This run uses the IHP SG13G2 PDK with a modified .lib file. The gates' delay, capacitance and power values were changed, so the results differ from those of the original IHP SG13G2. The other PDK files (.lef, .gds, wire RC) are unchanged.

<file path="config.mk">
export PLATFORM = ihp-sg13g2
export DESIGN_NAME = shared_register_arbiter
export DESIGN_NICKNAME = d
export VERILOG_FILES = /design/src/rtl/shared_register_arbiter.sv
export SDC_FILE = /design/constraint.sdc
export NUM_CORES = 1
export LEC_CHECK = 0
export ABC_AREA = 1
export BUFFER_PORTS_ARGS = -buffer_cell sg13g2_buf_2
export CAP_MARGIN = 20
export CORE_AREA = 22 22 85 88
export DETAILED_ROUTE_END_ITERATION = 12
export DIE_AREA = 0 0 107 110
export GPL_ROUTABILITY_DRIVEN = 0
export LIB_FILES = /design/modified/sg13g2_stdcell_typ_1p20V_25C.lib
export RECOVER_POWER = 100
export SYNTH_ARGS = -nofsm -noshare
export SYNTH_HDL_FRONTEND = slang
export SYNTH_SLANG_ARGS = --single-unit
export TNS_END_PERCENT = 50
</file>
<file path="constraint.sdc">
create_clock -name clock -period 0.85 [get_ports clock]
set_clock_uncertainty 0.05 [all_clocks]
set_input_delay 0.085 -clock clock [delete_from_list [all_inputs] [get_ports clock]]
set_output_delay 0.085 -clock clock [all_outputs]
set_load 0.05 [all_outputs]
</file>
<file path="src/rtl/shared_register_arbiter.sv">
// Shared register with round-robin write arbitration.
// Several requesters compete to write one stored word. One writer is granted
// per cycle, starting the search at a rotating priority pointer so every
// persistent requester is served within REQUESTER_COUNT cycles.
module shared_register_arbiter #(
    parameter int WORD_WIDTH      = 0,
    parameter int REQUESTER_COUNT = 0,
    parameter     RESET_VALUE     = 0,
    // Widths are clamped so an instance left at the default values still elaborates
    localparam int WW = (WORD_WIDTH < 1) ? 1 : WORD_WIDTH,
    localparam int RC = (REQUESTER_COUNT < 2) ? 2 : REQUESTER_COUNT,
    localparam int PW = $clog2(RC)
) (
    input  logic             clock,
    input  logic             areset,
    input  logic             clear,
    input  logic [RC-1:0]    requests_valid,
    output logic [RC-1:0]    requests_ready,
    input  logic [RC*WW-1:0] requests_data,
    output logic [WW-1:0]    data_out,
    output logic             data_out_updated,
    output logic [PW-1:0]    last_writer
);

    localparam logic [WW-1:0] RESET_WORD = WW'(RESET_VALUE);
    localparam logic [PW:0]   RC_WIDE    = (PW+1)'(RC);
    localparam logic [PW-1:0] LAST_IDX   = PW'(RC - 1);

    // Registered state
    logic [WW-1:0] data_p1;
    logic [PW-1:0] pointer_p1;
    logic [PW-1:0] writer_p1;
    logic          vld_p1;

    // Arbitration results for the current cycle
    logic          found_p0;
    logic [PW:0]   cand_p0;
    logic [PW-1:0] grant_idx_p0;
    logic [PW-1:0] next_ptr_p0;
    logic          xfer_p0;
    logic [WW-1:0] grant_word_p0;

    // Round-robin search: first valid requester at or after the pointer, wrapping
    always_comb begin
        found_p0     = 1'b0;
        cand_p0      = '0;
        grant_idx_p0 = '0;
        for (int off = 0; off < RC; off++) begin
            cand_p0 = {1'b0, pointer_p1} + (PW+1)'(off);
            if (cand_p0 >= RC_WIDE) begin
                cand_p0 = cand_p0 - RC_WIDE;
            end
            if (!found_p0 && requests_valid[cand_p0[PW-1:0]]) begin
                found_p0     = 1'b1;
                grant_idx_p0 = cand_p0[PW-1:0];
            end
        end
    end

    // Grant qualification: clear and reset both suppress any acceptance
    always_comb begin
        xfer_p0        = found_p0 && !clear && !areset;
        requests_ready = xfer_p0 ? (RC'(1) << grant_idx_p0) : '0;
        next_ptr_p0    = (grant_idx_p0 == LAST_IDX) ? '0 : grant_idx_p0 + PW'(1);
        grant_word_p0  = requests_data[grant_idx_p0*WW +: WW];
    end

    // ---- stage boundary: p0 -> p1 ----
    // Store the granted word; clear takes priority over any write
    always_ff @(posedge clock or posedge areset) begin
        if (areset) begin
            data_p1    <= RESET_WORD;
            pointer_p1 <= '0;
            writer_p1  <= '0;
            vld_p1     <= 1'b0;
        end else if (clear) begin
            data_p1    <= RESET_WORD;
            pointer_p1 <= '0;
            writer_p1  <= '0;
            vld_p1     <= 1'b1;
        end else if (xfer_p0) begin
            data_p1    <= grant_word_p0;
            pointer_p1 <= next_ptr_p0;
            writer_p1  <= grant_idx_p0;
            vld_p1     <= 1'b1;
        end else begin
            vld_p1     <= 1'b0;
        end
    end

    assign data_out         = data_p1;
    assign data_out_updated = vld_p1;
    assign last_writer      = writer_p1;

endmodule

</file>
<file path="ihp-sg13g2_excerpts/config.mk">
# Excerpt of ihp-sg13g2/config.mk
# A value set with ?= is a default, which the design's own settings replace.
export DONT_USE_CELLS += \
sg13g2_lgcp_1 \
sg13g2_sighold \
sg13g2_slgcp_1 \
sg13g2_dfrbp_2
export MIN_ROUTING_LAYER    ?= Metal2
export MAX_ROUTING_LAYER    ?= Metal5
</file>
<file path="ihp-sg13g2_excerpts/tech.lef">
# Excerpt of ihp-sg13g2/lef/sg13g2_tech.lef
LAYER Metal1
  TYPE ROUTING ;
  DIRECTION HORIZONTAL ;
  PITCH 0.42 ;
  WIDTH 0.16 ;
END Metal1
LAYER Metal2
  TYPE ROUTING ;
  DIRECTION VERTICAL ;
  PITCH 0.48 ;
  WIDTH 0.20 ;
END Metal2
LAYER Metal3
  TYPE ROUTING ;
  DIRECTION HORIZONTAL ;
  PITCH 0.42 ;
  WIDTH 0.20 ;
END Metal3
LAYER Metal4
  TYPE ROUTING ;
  DIRECTION VERTICAL ;
  PITCH 0.48 ;
  WIDTH 0.20 ;
END Metal4
LAYER Metal5
  TYPE ROUTING ;
  DIRECTION HORIZONTAL ;
  PITCH 0.42 ;
  WIDTH 0.20 ;
END Metal5
# Excerpt of ihp-sg13g2/lef/sg13g2_stdcell.lef
SITE CoreSite
  CLASS CORE ;
  SIZE 0.48 BY 3.78 ;
END CoreSite
</file>
<file path="ihp-sg13g2_excerpts/setRC.tcl">
# Excerpt of ihp-sg13g2/setRC.tcl
# Resistance in kohm and capacitance in pF, per um of wire. Final timing uses extracted values instead.
set_layer_rc -layer Metal2 -resistance 2.53519E-03 -capacitance 1.69121E-04
set_layer_rc -layer Metal3 -resistance 1.54329E-03 -capacitance 1.82832E-04
set_layer_rc -layer Metal4 -resistance 6.31424E-04 -capacitance 1.66454E-04
set_layer_rc -layer Metal5 -resistance 6.84051E-04 -capacitance 8.57431E-05
set_wire_rc -signal -resistance 2.07259E-03 -capacitance 1.73072E-04
set_wire_rc -clock -resistance 2.48603E-03 -capacitance 1.44812E-04
</file>
<file path="ihp-sg13g2_excerpts/modified/cells.lib">
/* Modified .lib (not the original IHP SG13G2 values) */
/* Excerpt of the modified library that the flow read. Cells: for some kinds of gate, the type with
   the most instances after synthesis of the first run. It also covers part of the worst setup path
   after synthesis of the first run. Some of that path's arcs have their delay table, with only the
   index points near the path's slews and loads. Further tables are examples, with their first few
   index points only. Other cells, attributes and tables are omitted. */
/* /design/modified/sg13g2_stdcell_typ_1p20V_25C.lib (modified) */
library (sg13g2_stdcell_typ_1p20V_25C) {
  delay_model : table_lookup;
  capacitive_load_unit (1,pf);
  leakage_power_unit : "1pW";
  time_unit : "1ns";
  voltage_unit : "1V";
  input_threshold_pct_fall : 50;
  input_threshold_pct_rise : 50;
  nom_voltage : 1.2;
  output_threshold_pct_fall : 50;
  output_threshold_pct_rise : 50;
  slew_lower_threshold_pct_fall : 20;
  slew_lower_threshold_pct_rise : 20;
  slew_upper_threshold_pct_fall : 80;
  slew_upper_threshold_pct_rise : 80;
  power_lut_template (POWER_7x7ds1) {
    variable_1 : input_transition_time;
    variable_2 : total_output_net_capacitance;
  }
  lu_table_template (TIMING_DELAY_7x7ds1) {
    variable_1 : input_net_transition;
    variable_2 : total_output_net_capacitance;
  }
  power_lut_template (passive_POWER_7x1ds1) {
    variable_1 : input_transition_time;
  }
  cell (sg13g2_dfrbpq_1) {
    area : 48.9888;
    cell_leakage_power : 663.671;
    pin (Q) {
      direction : "output";
      function : "IQ";
      timing () {
        related_pin : "CLK";
        timing_sense : non_unate;
        timing_type : rising_edge;
        cell_rise (TIMING_DELAY_7x7ds1) {
          index_1 ("0.0186, 0.0966, 0.174");
          index_2 ("0.001, 0.0234, 0.039");
          values ( \
            "0.164128, 0.232634, 0.278116", \
            "0.203577, 0.272687, 0.318291", \
            "0.23053, 0.299513, 0.345105" \
          );
        }
      }
    }
    pin (CLK) {
      direction : "input";
      capacitance : 0.00285277;
      internal_power () {
        rise_power (passive_POWER_7x1ds1) {
          index_1 ("0.0186, 0.0966, 0.174");
          values ( \
            "0.0058548, 0.00565007, 0.00566406" \
          );
        }
      }
    }
    pin (D) {
      direction : "input";
      capacitance : 0.00146221;
    }
    pin (RESET_B) {
      direction : "input";
      capacitance : 0.00523926;
    }
    ff (IQ,IQN) {
      clear : "RESET_B'";
      clocked_on : "CLK";
      next_state : "D";
    }
  }
  cell (sg13g2_inv_1) {
    area : 5.4432;
    cell_leakage_power : 89.4645;
    pin (Y) {
      direction : "output";
      function : "!(A)";
      timing () {
        related_pin : "A";
        timing_sense : negative_unate;
        timing_type : combinational;
        cell_rise (TIMING_DELAY_7x7ds1) {
          index_1 ("0.0186, 0.0966");
          index_2 ("0.001, 0.0234, 0.039, 0.0648");
          values ( \
            "0.0176856, 0.0730113, 0.110198, 0.171583", \
            "0.0342567, 0.109546, 0.148214, 0.209798" \
          );
        }
        cell_fall (TIMING_DELAY_7x7ds1) {
          index_1 ("0.0186, 0.0966");
          index_2 ("0.001, 0.0234");
          values ( \
            "0.0171001, 0.0620475", \
            "0.0341284, 0.101351" \
          );
        }
      }
      internal_power () {
        related_pin : "A";
        rise_power (POWER_7x7ds1) {
          index_1 ("0.0186, 0.0966, 0.174");
          index_2 ("0.001, 0.0234, 0.039");
          values ( \
            "0.0013058, 0.00167918, 0.00167404", \
            "0.00130541, 0.00147133, 0.00153726", \
            "0.0014632, 0.00142343, 0.00146326" \
          );
        }
      }
    }
    pin (A) {
      direction : "input";
      capacitance : 0.00364166;
    }
  }
  cell (sg13g2_nand2_1) {
    area : 7.2576;
    cell_leakage_power : 100.745;
    pin (Y) {
      direction : "output";
      function : "!(A*B)";
      timing () {
        related_pin : "A";
        timing_sense : negative_unate;
        timing_type : combinational;
        cell_rise (TIMING_DELAY_7x7ds1) {
          index_1 ("0.0186, 0.0966");
          index_2 ("0.001, 0.0234");
          values ( \
            "0.0238539, 0.0912033", \
            "0.0458909, 0.135989" \
          );
        }
        cell_fall (TIMING_DELAY_7x7ds1) {
          index_1 ("0.0186, 0.0966");
          index_2 ("0.001, 0.0234");
          values ( \
            "0.0316568, 0.130349", \
            "0.0555778, 0.173879" \
          );
        }
      }
      internal_power () {
        related_pin : "B";
        rise_power (POWER_7x7ds1) {
          index_1 ("0.0186, 0.0966, 0.174");
          index_2 ("0.001, 0.0234");
          values ( \
            "0.00164961, 0.00177438", \
            "0.0015206, 0.00165926", \
            "0.00161898, 0.00160711" \
          );
        }
      }
    }
    pin (A) {
      direction : "input";
      capacitance : 0.00363627;
    }
    pin (B) {
      direction : "input";
      capacitance : 0.00375243;
    }
  }
  cell (sg13g2_nor2_2) {
    area : 10.8864;
    cell_leakage_power : 142.64;
    pin (Y) {
      direction : "output";
      function : "!(A+B)";
      timing () {
        related_pin : "A";
        timing_sense : negative_unate;
        timing_type : combinational;
        cell_rise (TIMING_DELAY_7x7ds1) {
          index_1 ("0.0186, 0.0966, 0.174");
          index_2 ("0.001, 0.0234, 0.039");
          values ( \
            "0.0610616, 0.164615, 0.234918", \
            "0.0972286, 0.212192, 0.283729", \
            "0.115615, 0.249132, 0.324841" \
          );
        }
      }
    }
    pin (A) {
      direction : "input";
      capacitance : 0.00528102;
    }
    pin (B) {
      direction : "input";
      capacitance : 0.00509993;
    }
  }
  cell (sg13g2_o21ai_1) {
    area : 9.072;
    cell_leakage_power : 174.763;
    pin (Y) {
      direction : "output";
      function : "!((A1+A2)*B1)";
      timing () {
        related_pin : "A1";
        timing_sense : negative_unate;
        timing_type : combinational;
        cell_rise (TIMING_DELAY_7x7ds1) {
          index_1 ("0.0186, 0.0966");
          index_2 ("0.001, 0.0234");
          values ( \
            "0.05481, 0.183374", \
            "0.0781856, 0.209946" \
          );
        }
      }
    }
    pin (A1) {
      direction : "input";
      capacitance : 0.00364127;
    }
    pin (A2) {
      direction : "input";
      capacitance : 0.00360785;
    }
    pin (B1) {
      direction : "input";
      capacitance : 0.0034664;
    }
  }
}
</file>
(results with the modified .lib)
Word-level counts from Yosys, hierarchy flattened:

Cells that the tools add are included.

* register bits after elaboration: 4
* logic and storage cells: 41
* input port bits: 7

* reductions and logical operators: 7
* add/sub/neg operators: 4
* mux-type cells: 20
* order comparisons: 4
* shift-type cells: 2

Operators by type and width (number)
* $mux W1: 19
* $lt A1 B2 Y1 const B: 2
* $logic_and A1 B1 Y1: 3
* $logic_not A1 Y1: 3
* $add A1 B1 Y2 const B: 1
* $ge A1 B2 Y1 const B: 1
* $ge A2 B2 Y1 const B: 1
* $mux W2: 1
* $reduce_bool A2 Y1: 1
* $shiftx A2 B2 Y1: 1
* $shl A1 B1 Y2 const A: 1
* $sub A1 B1 Y1 const B: 2
* $add A1 B1 Y1 const B: 1

Logic depth before layout (Yosys ltp):

Gate-level depths: netlist of the first run.

* word-level depth: 12
* mapped depth: 6

Worst setup path after synthesis of the first run:

No wires, ideal clock.

* path kind: register to output
* start point: register pointer_p1
* end point: output port requests_ready[1]
* stages on the path, launching flop included: 7
* setup slack: 0.130 ns
* path buffers: 0
* required time: 0.715 ns
* arrival time: 0.585 ns
* cells stage by stage: dfrbpq_1 inv_1 nand2_1 nand2_1 inv_1 nand2_1 inv_1

* word-level cells in the longest chain between the ends: 11
* elaborated cells between the ends (all ways): 21
* classes of those cells: add/sub: 3; order compare: 2; shift: 1; mux: 11; reduce/logical: 4

RTL lines
* from (decl): line 31 `logic [PW-1:0] pointer_p1;`
* from (signal assigned): line 83 `pointer_p1 <= next_ptr_p0;`
* $ge A1 B2 Y1 or $sub A1 B1 Y1 (tied branches): line 50, 51
* $mux W1: line 50 `if (cand_p0 >= RC_WIDE) begin`
* $mux W1 (not written as such) (2 in series): line 53 `if (!found_p0 && requests_valid[cand_p0[PW-1:0]]) begin`
* $mux W1: line 53
* $logic_not A1 Y1: line 53
* $logic_and A1 B1 Y1: line 53
* $mux W1: line 53
* $logic_and A1 B1 Y1 (2 in series): line 62 `xfer_p0 = found_p0 && !clear && !areset;`
* $mux W2 *: line 63 `requests_ready = xfer_p0 ? (RC'(1) << grant_idx_p0) : '0;`
* to (decl): line 18 `output logic [RC-1:0] requests_ready,`

Mark *: on every way between the ends. The rest lies on a longest branch, timed or not. The select of a mux whose other input is x is not followed.

Worst setup path in the final report of the first run:

Same ends and word-level chain as after synthesis.

Cells and area after synthesis of the first run, for the excerpt's cell types:

Instances and area
* inv_1: number 11, area 59.9 sq um
* nand2_1: number 6, area 43.5 sq um
* dfrbpq_1: number 4, area 196.0 sq um
* o21ai_1: number 3, area 27.2 sq um
* nor2_2: number 1, area 10.9 sq um
* other types (4): number 6, area 56.2 sq um
* all cells: number 31, area 393.7 sq um

Cell delays on the worst setup path before layout of the first run:

No wires, ideal clock.

* path kind: register to output
* clock arrival at the launching flip-flop: 0.0000 ns

Arcs
* dfrbpq_1: pins CLK->Q, edges rise->rise, slew at the input 0.0000 ns, load capacitance 0.0037 pF, arc delay 0.1630 ns, output arrival 0.1630 ns
* inv_1: pins A->Y, edges rise->fall, slew at the input 0.0289 ns, load capacitance 0.0071 pF, arc delay 0.0324 ns, output arrival 0.1954 ns
* nand2_1: pins A->Y, edges fall->rise, slew at the input 0.0258 ns, load capacitance 0.0074 pF, arc delay 0.0456 ns, output arrival 0.2410 ns
* nand2_1: pins A->Y, edges rise->fall, slew at the input 0.0429 ns, load capacitance 0.0108 pF, arc delay 0.0852 ns, output arrival 0.3262 ns
* inv_1: pins A->Y, edges fall->rise, slew at the input 0.0795 ns, load capacitance 0.0037 pF, arc delay 0.0391 ns, output arrival 0.3654 ns
* nand2_1: pins A->Y, edges rise->fall, slew at the input 0.0306 ns, load capacitance 0.0070 pF, arc delay 0.0623 ns, output arrival 0.4277 ns
* inv_1: pins A->Y, edges fall->rise, slew at the input 0.0615 ns, load capacitance 0.0500 pF, arc delay 0.1573 ns, output arrival 0.5850 ns

* arrival time: 0.5850 ns
* required time: 0.7150 ns
* setup slack: 0.1300 ns

(results with the modified .lib)
==> flow_metrics.env, run 1 <==
export IMPL_yosys_warnings=1
export IMPL_fillCellCount=318
export IMPL_crit_required_ns=0.71
export IMPL_regToRegStartpoint="pointer_p1"
export IMPL_core_area_sq_um=4040
export IMPL_setup_viol=4
export IMPL_antenna_cells=0
export IMPL_wl_per_cell_um=18.5
export IMPL_dp_hpwl_um=900
export IMPL_rrSetupSlack_ns=-0.05
export IMPL_first_pass_iters=4
export IMPL_cts_tree="built"
export IMPL_violations="setup timing"
export IMPL_final_antenna_net_count=0
export IMPL_drc_errors=0
export IMPL_yosysTopAreaCell="dfrbpq_1"
export IMPL_root_buffer="buf_2"
export IMPL_cp_cell_sequence="inv_4 > nand2_2 > nand2_2 > inv_2 > nand2_2 > inv_2 > buf_8"
export IMPL_slew_headroom_pct=93.1
export IMPL_hold_path_class="in2reg"
export IMPL_numCtsBuffers=3
export IMPL_syn_nets=38
export IMPL_crit_top_cell="nand2_2"
export IMPL_period_share_pct=113
export IMPL_cts_sinks=4
export IMPL_antenna_found_initial=0
export IMPL_leakage_nw=228
export IMPL_holdPathStages=4
export IMPL_min_to="data_out"
export IMPL_synth_area_per_cell_sq_um=12.7
export IMPL_areaGrowthSynthToFinish_pct=68.2
export IMPL_period_minus_slack_ns=0.964
export IMPL_nWellTaps=0
export IMPL_clk_latency_ns=0.21
export IMPL_start_util_pct=9.74
export IMPL_crit_type="reg2out"
export IMPL_place_ws_ns=-0.0503
export IMPL_arrival_ns=0.83
export IMPL_synthTopCellsByArea="dfrbpq_1 50%, inv_1 15%, nand2_1 11%, o21ai_1 6.9%, nand2_2 5.5%"
export IMPL_grt_pass1_wl_um=1690
export IMPL_dp_cells=50
export IMPL_ys_seq_elements=4
export IMPL_drv_slew=0
export IMPL_finalHoldViolations=0
export IMPL_port_buffers=11
export IMPL_hp_start="requests_data[0]"
export IMPL_die_area_sq_um=11800
export IMPL_status="finished with violations"
export IMPL_busiest_layer="Metal2"
export IMPL_yosys_top_cells_count="11 x inv_1, 6 x nand2_1, 4 x dfrbpq_1, 3 x o21ai_1"
export IMPL_rsz0062_at_grt="yes"
export IMPL_synth_seq_area_share_pct=49.8
export IMPL_syn_cell_area_sq_um=394
export IMPL_cp_slowest_cell="dfrbpq_2"
export IMPL_layout_nets=65
export IMPL_cts_hold_buf=0
export IMPL_routed_wl_um=1040
export IMPL_crit_path_max_incr_delay_ns=0.21
export IMPL_synth_cell_types=9
export IMPL_end_kind="output pin"
export IMPL_power_density_nw_per_um2=511
export IMPL_path_buf_inv=4
export IMPL_worst_slack_ns=-0.114
export IMPL_drv_cap=0
export IMPL_r2r_end="data_out"
export IMPL_path_delay_family="buffers and inverters"
export IMPL_synth_cells=31
export IMPL_die_y_um=110
export IMPL_drt_iter0_drc=1
export IMPL_critPathMaxFanout=3
export IMPL_cts_max_level=1
export IMPL_overflow=0
export IMPL_ys_flop_type="dfrbpq_1"
export IMPL_grt_pass1_vias=280
export IMPL_vias=236
export IMPL_die_x_um=107
export IMPL_grt_max_degree=5
export IMPL_clock_fmax_mhz=1040
export IMPL_ios=12
export IMPL_grt_use_metal3_pct=2.77
export IMPL_start_kind="register"
export IMPL_drv_fanout=0
export IMPL_vias_per_cell=4.21
export IMPL_cts_buffer_depth=2
export IMPL_ir_worst_vdd_mv=0.811
export IMPL_grt_usage_pct=1.45
export IMPL_placed_area_sq_um=552
export IMPL_rr_worst_depth=8
export IMPL_cts_clk_slew_worst_paths_ns=0.04
export IMPL_stdcell_area_sq_um=662
export IMPL_finalNonFillerCells=56
export IMPL_use_metal4_pct=0
export IMPL_post_synth_top_count_cell="inv_1"
export IMPL_drive_gt1_share_pct=48.2
export IMPL_worstMarginPinSlew_ns=0.172
export IMPL_yosysTopAreaCellShare_pct=49.8
export IMPL_total_power_w=0.000338
export IMPL_use_metal2_pct=3.02
export IMPL_rows=17
where the power goes:
group | internal [W] | switching [W]
sequential | 0.000143 | 0.00000623
combinational | 0.0000301 | 0.0000621
clock | 0.0000466 | 0.0000502
total | 0.000220 | 0.000119
how the worst max path moves through the flow:
stage,to,cells after the start,slack (ns),start
after floorplan,requests_ready[1],6,0.13,pointer_p1
after global placement,requests_ready[0],7,-0.02,clear
after detailed placement,requests_ready[0],7,-0.05,clear
after CTS,requests_ready[1],7,-0.13,pointer_p1
after global routing,requests_ready[1],7,-0.18,pointer_p1
final,requests_ready[1],7,-0.11,pointer_p1
logic make-up (layout without fill, tap and decap cells):
logic type	after synthesis	after routing	share of synthesized area [%]
simple gates	12	12	26.3
compound gates	3	3	6.91
flops	4	4	49.8
buf+inv	12	37	17.1
placed cells by master, fill, tap and decap left out, drive strengths merged:
cell type / Yosys / layout
dfrbpq: 4 / 4
nand2: 8 / 8
o21ai: 3 / 3
buf: 0 / 25
nand3: 2 / 2
nor2: 1 / 1
inv: 12 / 12
nand2b: 1 / 1
cell type report:
type	instances	area [sq um]	share of cell area, %
Timing Repair Buffer	22	214	32.3
Sequential cell	4	198	29.9
Multi-Input combinational cell	15	145	21.9
Inverter	12	78.0	11.8
Clock buffer	3	27.2	4.11
repair_timing:
item	CTS	global route
gates resized for setup	12	3
pin swaps	1	0
cloned	0	0
setup endpoints to repair	3	5
setup buffers	2	1
per-layer routing:
metal | share of wire, % | routed length, um | up-vias
Metal4 | 0 | 0 | 0
Metal2 | 47 | 483 | 96
Metal5 | 0 | 0 | -
Metal3 | 53 | 555 | 0
Metal1 | - | - | 140
metrics by stage:
step                      utilization [%]  setup TNS (ns)  hold WS (ns)
final                                16.4          -0.279         0.105
after global routing                 16.4          -0.524        0.0971
after CTS                            15.9          -0.325         0.102
after detailed placement             13.7         -0.0856         0.251
after global placement               13.7         -0.0387         0.239
after floorplan                         -               0         0.169
worst register-to-register path, delay by kind of cell, from the launching register on:
kind | cells | stage delay [ns]
AOI/OAI and AO/OA | 1 | 0.06
buffers and inverters | 4 | 0.28
DFF | 1 | 0.21
and+or+nand+nor | 3 | 0.17
flip-flops by register name, indices dropped and copies added (netlist names):
register,count
data_out,1
data_out_updated,1
last_writer,1
pointer_p1,1
Note: power is estimated with default switching activity, not from simulation.
==> run 2, diff against run 1 <==
Settings changed: CTS_BUF_LIST set to sg13g2_buf_8.
(results with the modified .lib)
==> flow_metrics.env, run 2 (synthesis results as in run 1) <==
export IMPL_drv_slew=0
export IMPL_violations="setup timing"
export IMPL_finalHoldViolations=0
export IMPL_cts_tree="built"
export IMPL_final_common_cell="buf_1"
export IMPL_r2r_end="last_writer"
export IMPL_crit_type="reg2out"
export IMPL_rsz0062_at_grt="yes"
export IMPL_arrival_ns=0.79
export IMPL_period_minus_slack_ns=0.926
export IMPL_rr_worst_depth=8
export IMPL_cts_clk_slew_worst_paths_ns=0.03
export IMPL_die_area_sq_um=11800
export IMPL_critPathMaxFanout=3
export IMPL_end_kind="output pin"
export IMPL_worstMarginPinSlew_ns=0.166
export IMPL_drive_gt1_share_pct=49.1
export IMPL_slew_headroom_pct=93.4
export IMPL_numCtsBuffers=3
export IMPL_ir_worst_vdd_mv=5.74
export IMPL_nWellTaps=0
export IMPL_hp_start="requests_data[0]"
export IMPL_grt_pass1_wl_um=1640
export IMPL_status="finished with violations"
export IMPL_wl_metal4_um=0
export IMPL_core_area_sq_um=4040
export IMPL_start_kind="register"
export IMPL_hold_path_class="in2reg"
export IMPL_rows=17
export IMPL_antenna_found_initial=0
export IMPL_vias_per_cell=4.29
export IMPL_worst_slack_ns=-0.0763
export IMPL_clock_fmax_mhz=1080
export IMPL_ios=12
export IMPL_first_pass_iters=4
export IMPL_die_y_um=110
export IMPL_finalSetupTns_ns=-0.145
export IMPL_wl_per_cell_um=18.3
export IMPL_root_buffer="buf_8"
export IMPL_layout_common_cells="10 x buf_1, 9 x buf_2, 7 x inv_1, 6 x nand2_2, 5 x buf_8"
export IMPL_dp_cells=50
export IMPL_min_to="data_out"
export IMPL_place_ws_ns=-0.0503
export IMPL_final_antenna_net_count=0
export IMPL_drt_iter0_drc=5
export IMPL_regToRegStartpoint="pointer_p1"
export IMPL_rrSetupSlack_ns=-0.02
export IMPL_cts_hold_buf=0
export IMPL_drv_cap=0
export IMPL_drv_fanout=0
export IMPL_dp_hpwl_um=900
export IMPL_fillCellCount=319
export IMPL_clk_latency_ns=0.18
export IMPL_drc_errors=0
export IMPL_cts_sinks=4
export IMPL_total_power_w=0.000490
export IMPL_grt_max_degree=5
export IMPL_period_share_pct=109
export IMPL_metal3_wirelength_um=544
export IMPL_holdPathStages=4
export IMPL_metal2_length_um=459
export IMPL_vias=236
export IMPL_port_buffers=11
export IMPL_cts_buffer_depth=2
export IMPL_grt_usage_pct=1.44
export IMPL_leakage_nw=227
export IMPL_layout_nets=64
export IMPL_die_x_um=107
export IMPL_cts_max_level=1
export IMPL_routed_wl_um=1000
export IMPL_finalNonFillerCells=55
export IMPL_areaGrowthSynthToFinish_pct=76.0
export IMPL_setup_viol=3
export IMPL_power_density_nw_per_um2=706
export IMPL_start_util_pct=9.74
export IMPL_crit_required_ns=0.71
export IMPL_grt_pass1_vias=279
export IMPL_overflow=0
export IMPL_antenna_cells=0
## run 2: cell types whose count changed in the layout (fill, tap and decap cells not counted), sizes merged
cell,delta
buf,-1
## run 2: per-layer routing
layer / part of all wire (%) / up-vias / GRT usage [%]
Metal1: - / 140 / -
Metal2: 46 / 96 / 2.98
Metal3: 54 / 0 / 2.77
Metal4: 0 / 0 / 0
Metal5: 0 / - / 0
## run 2: report_power, final
part	switching, W	internal [W]	total (W)
clock network	0.0000755	0.000175	0.000251
registers	0.00000608	0.000143	0.000150
logic	0.0000609	0.0000284	0.0000893
## run 2: how the worst max path moves through the flow
stage          cells past startpoint        from                 to  slack, ns
3_3_place_gp                       7       clear  requests_ready[0]      -0.02
4_1_cts                            7  pointer_p1  requests_ready[1]      -0.09
2_1_floorplan                      6  pointer_p1  requests_ready[1]       0.13
3_5_place_dp                       7       clear  requests_ready[0]      -0.05
5_1_grt                            7  pointer_p1  requests_ready[1]      -0.13
6_report                           7  pointer_p1  requests_ready[1]      -0.08
## run 2: through the flow
stage	hold slack (ns)	utilization [%]	instance area (sq um)
finish	0.139	17.2	693
global route	0.141	17.2	693
CTS	0.135	17.0	688
detailed placement	0.251	13.7	552
global placement	0.239	13.7	552
floorplan	0.169	-	394
## run 2: what timing repair did
action,4_1_cts,5_1_grt
endpoints found under the setup margin,2,4
resized for setup,12,2
setup buffers,2,1
pin swaps,1,0
## run 2: cell type report
class | instances | area (sq um) | share of cell area (%)
multi-input cells | 15 | 145 | 20.9
repair buffers | 21 | 201 | 29.1
clock buffers | 3 | 70.8 | 10.2
inverters | 12 | 78.0 | 11.3
flip-flops and latches | 4 | 198 | 28.5
## run 2: critical path, cell delays in order (launching register included)
cell      delay [ns]
dfrbpq_2        0.21
inv_4           0.03
nand2_2         0.04
nand2_2         0.08
inv_2           0.04
nand2_2         0.06
inv_2           0.04
buf_8           0.12
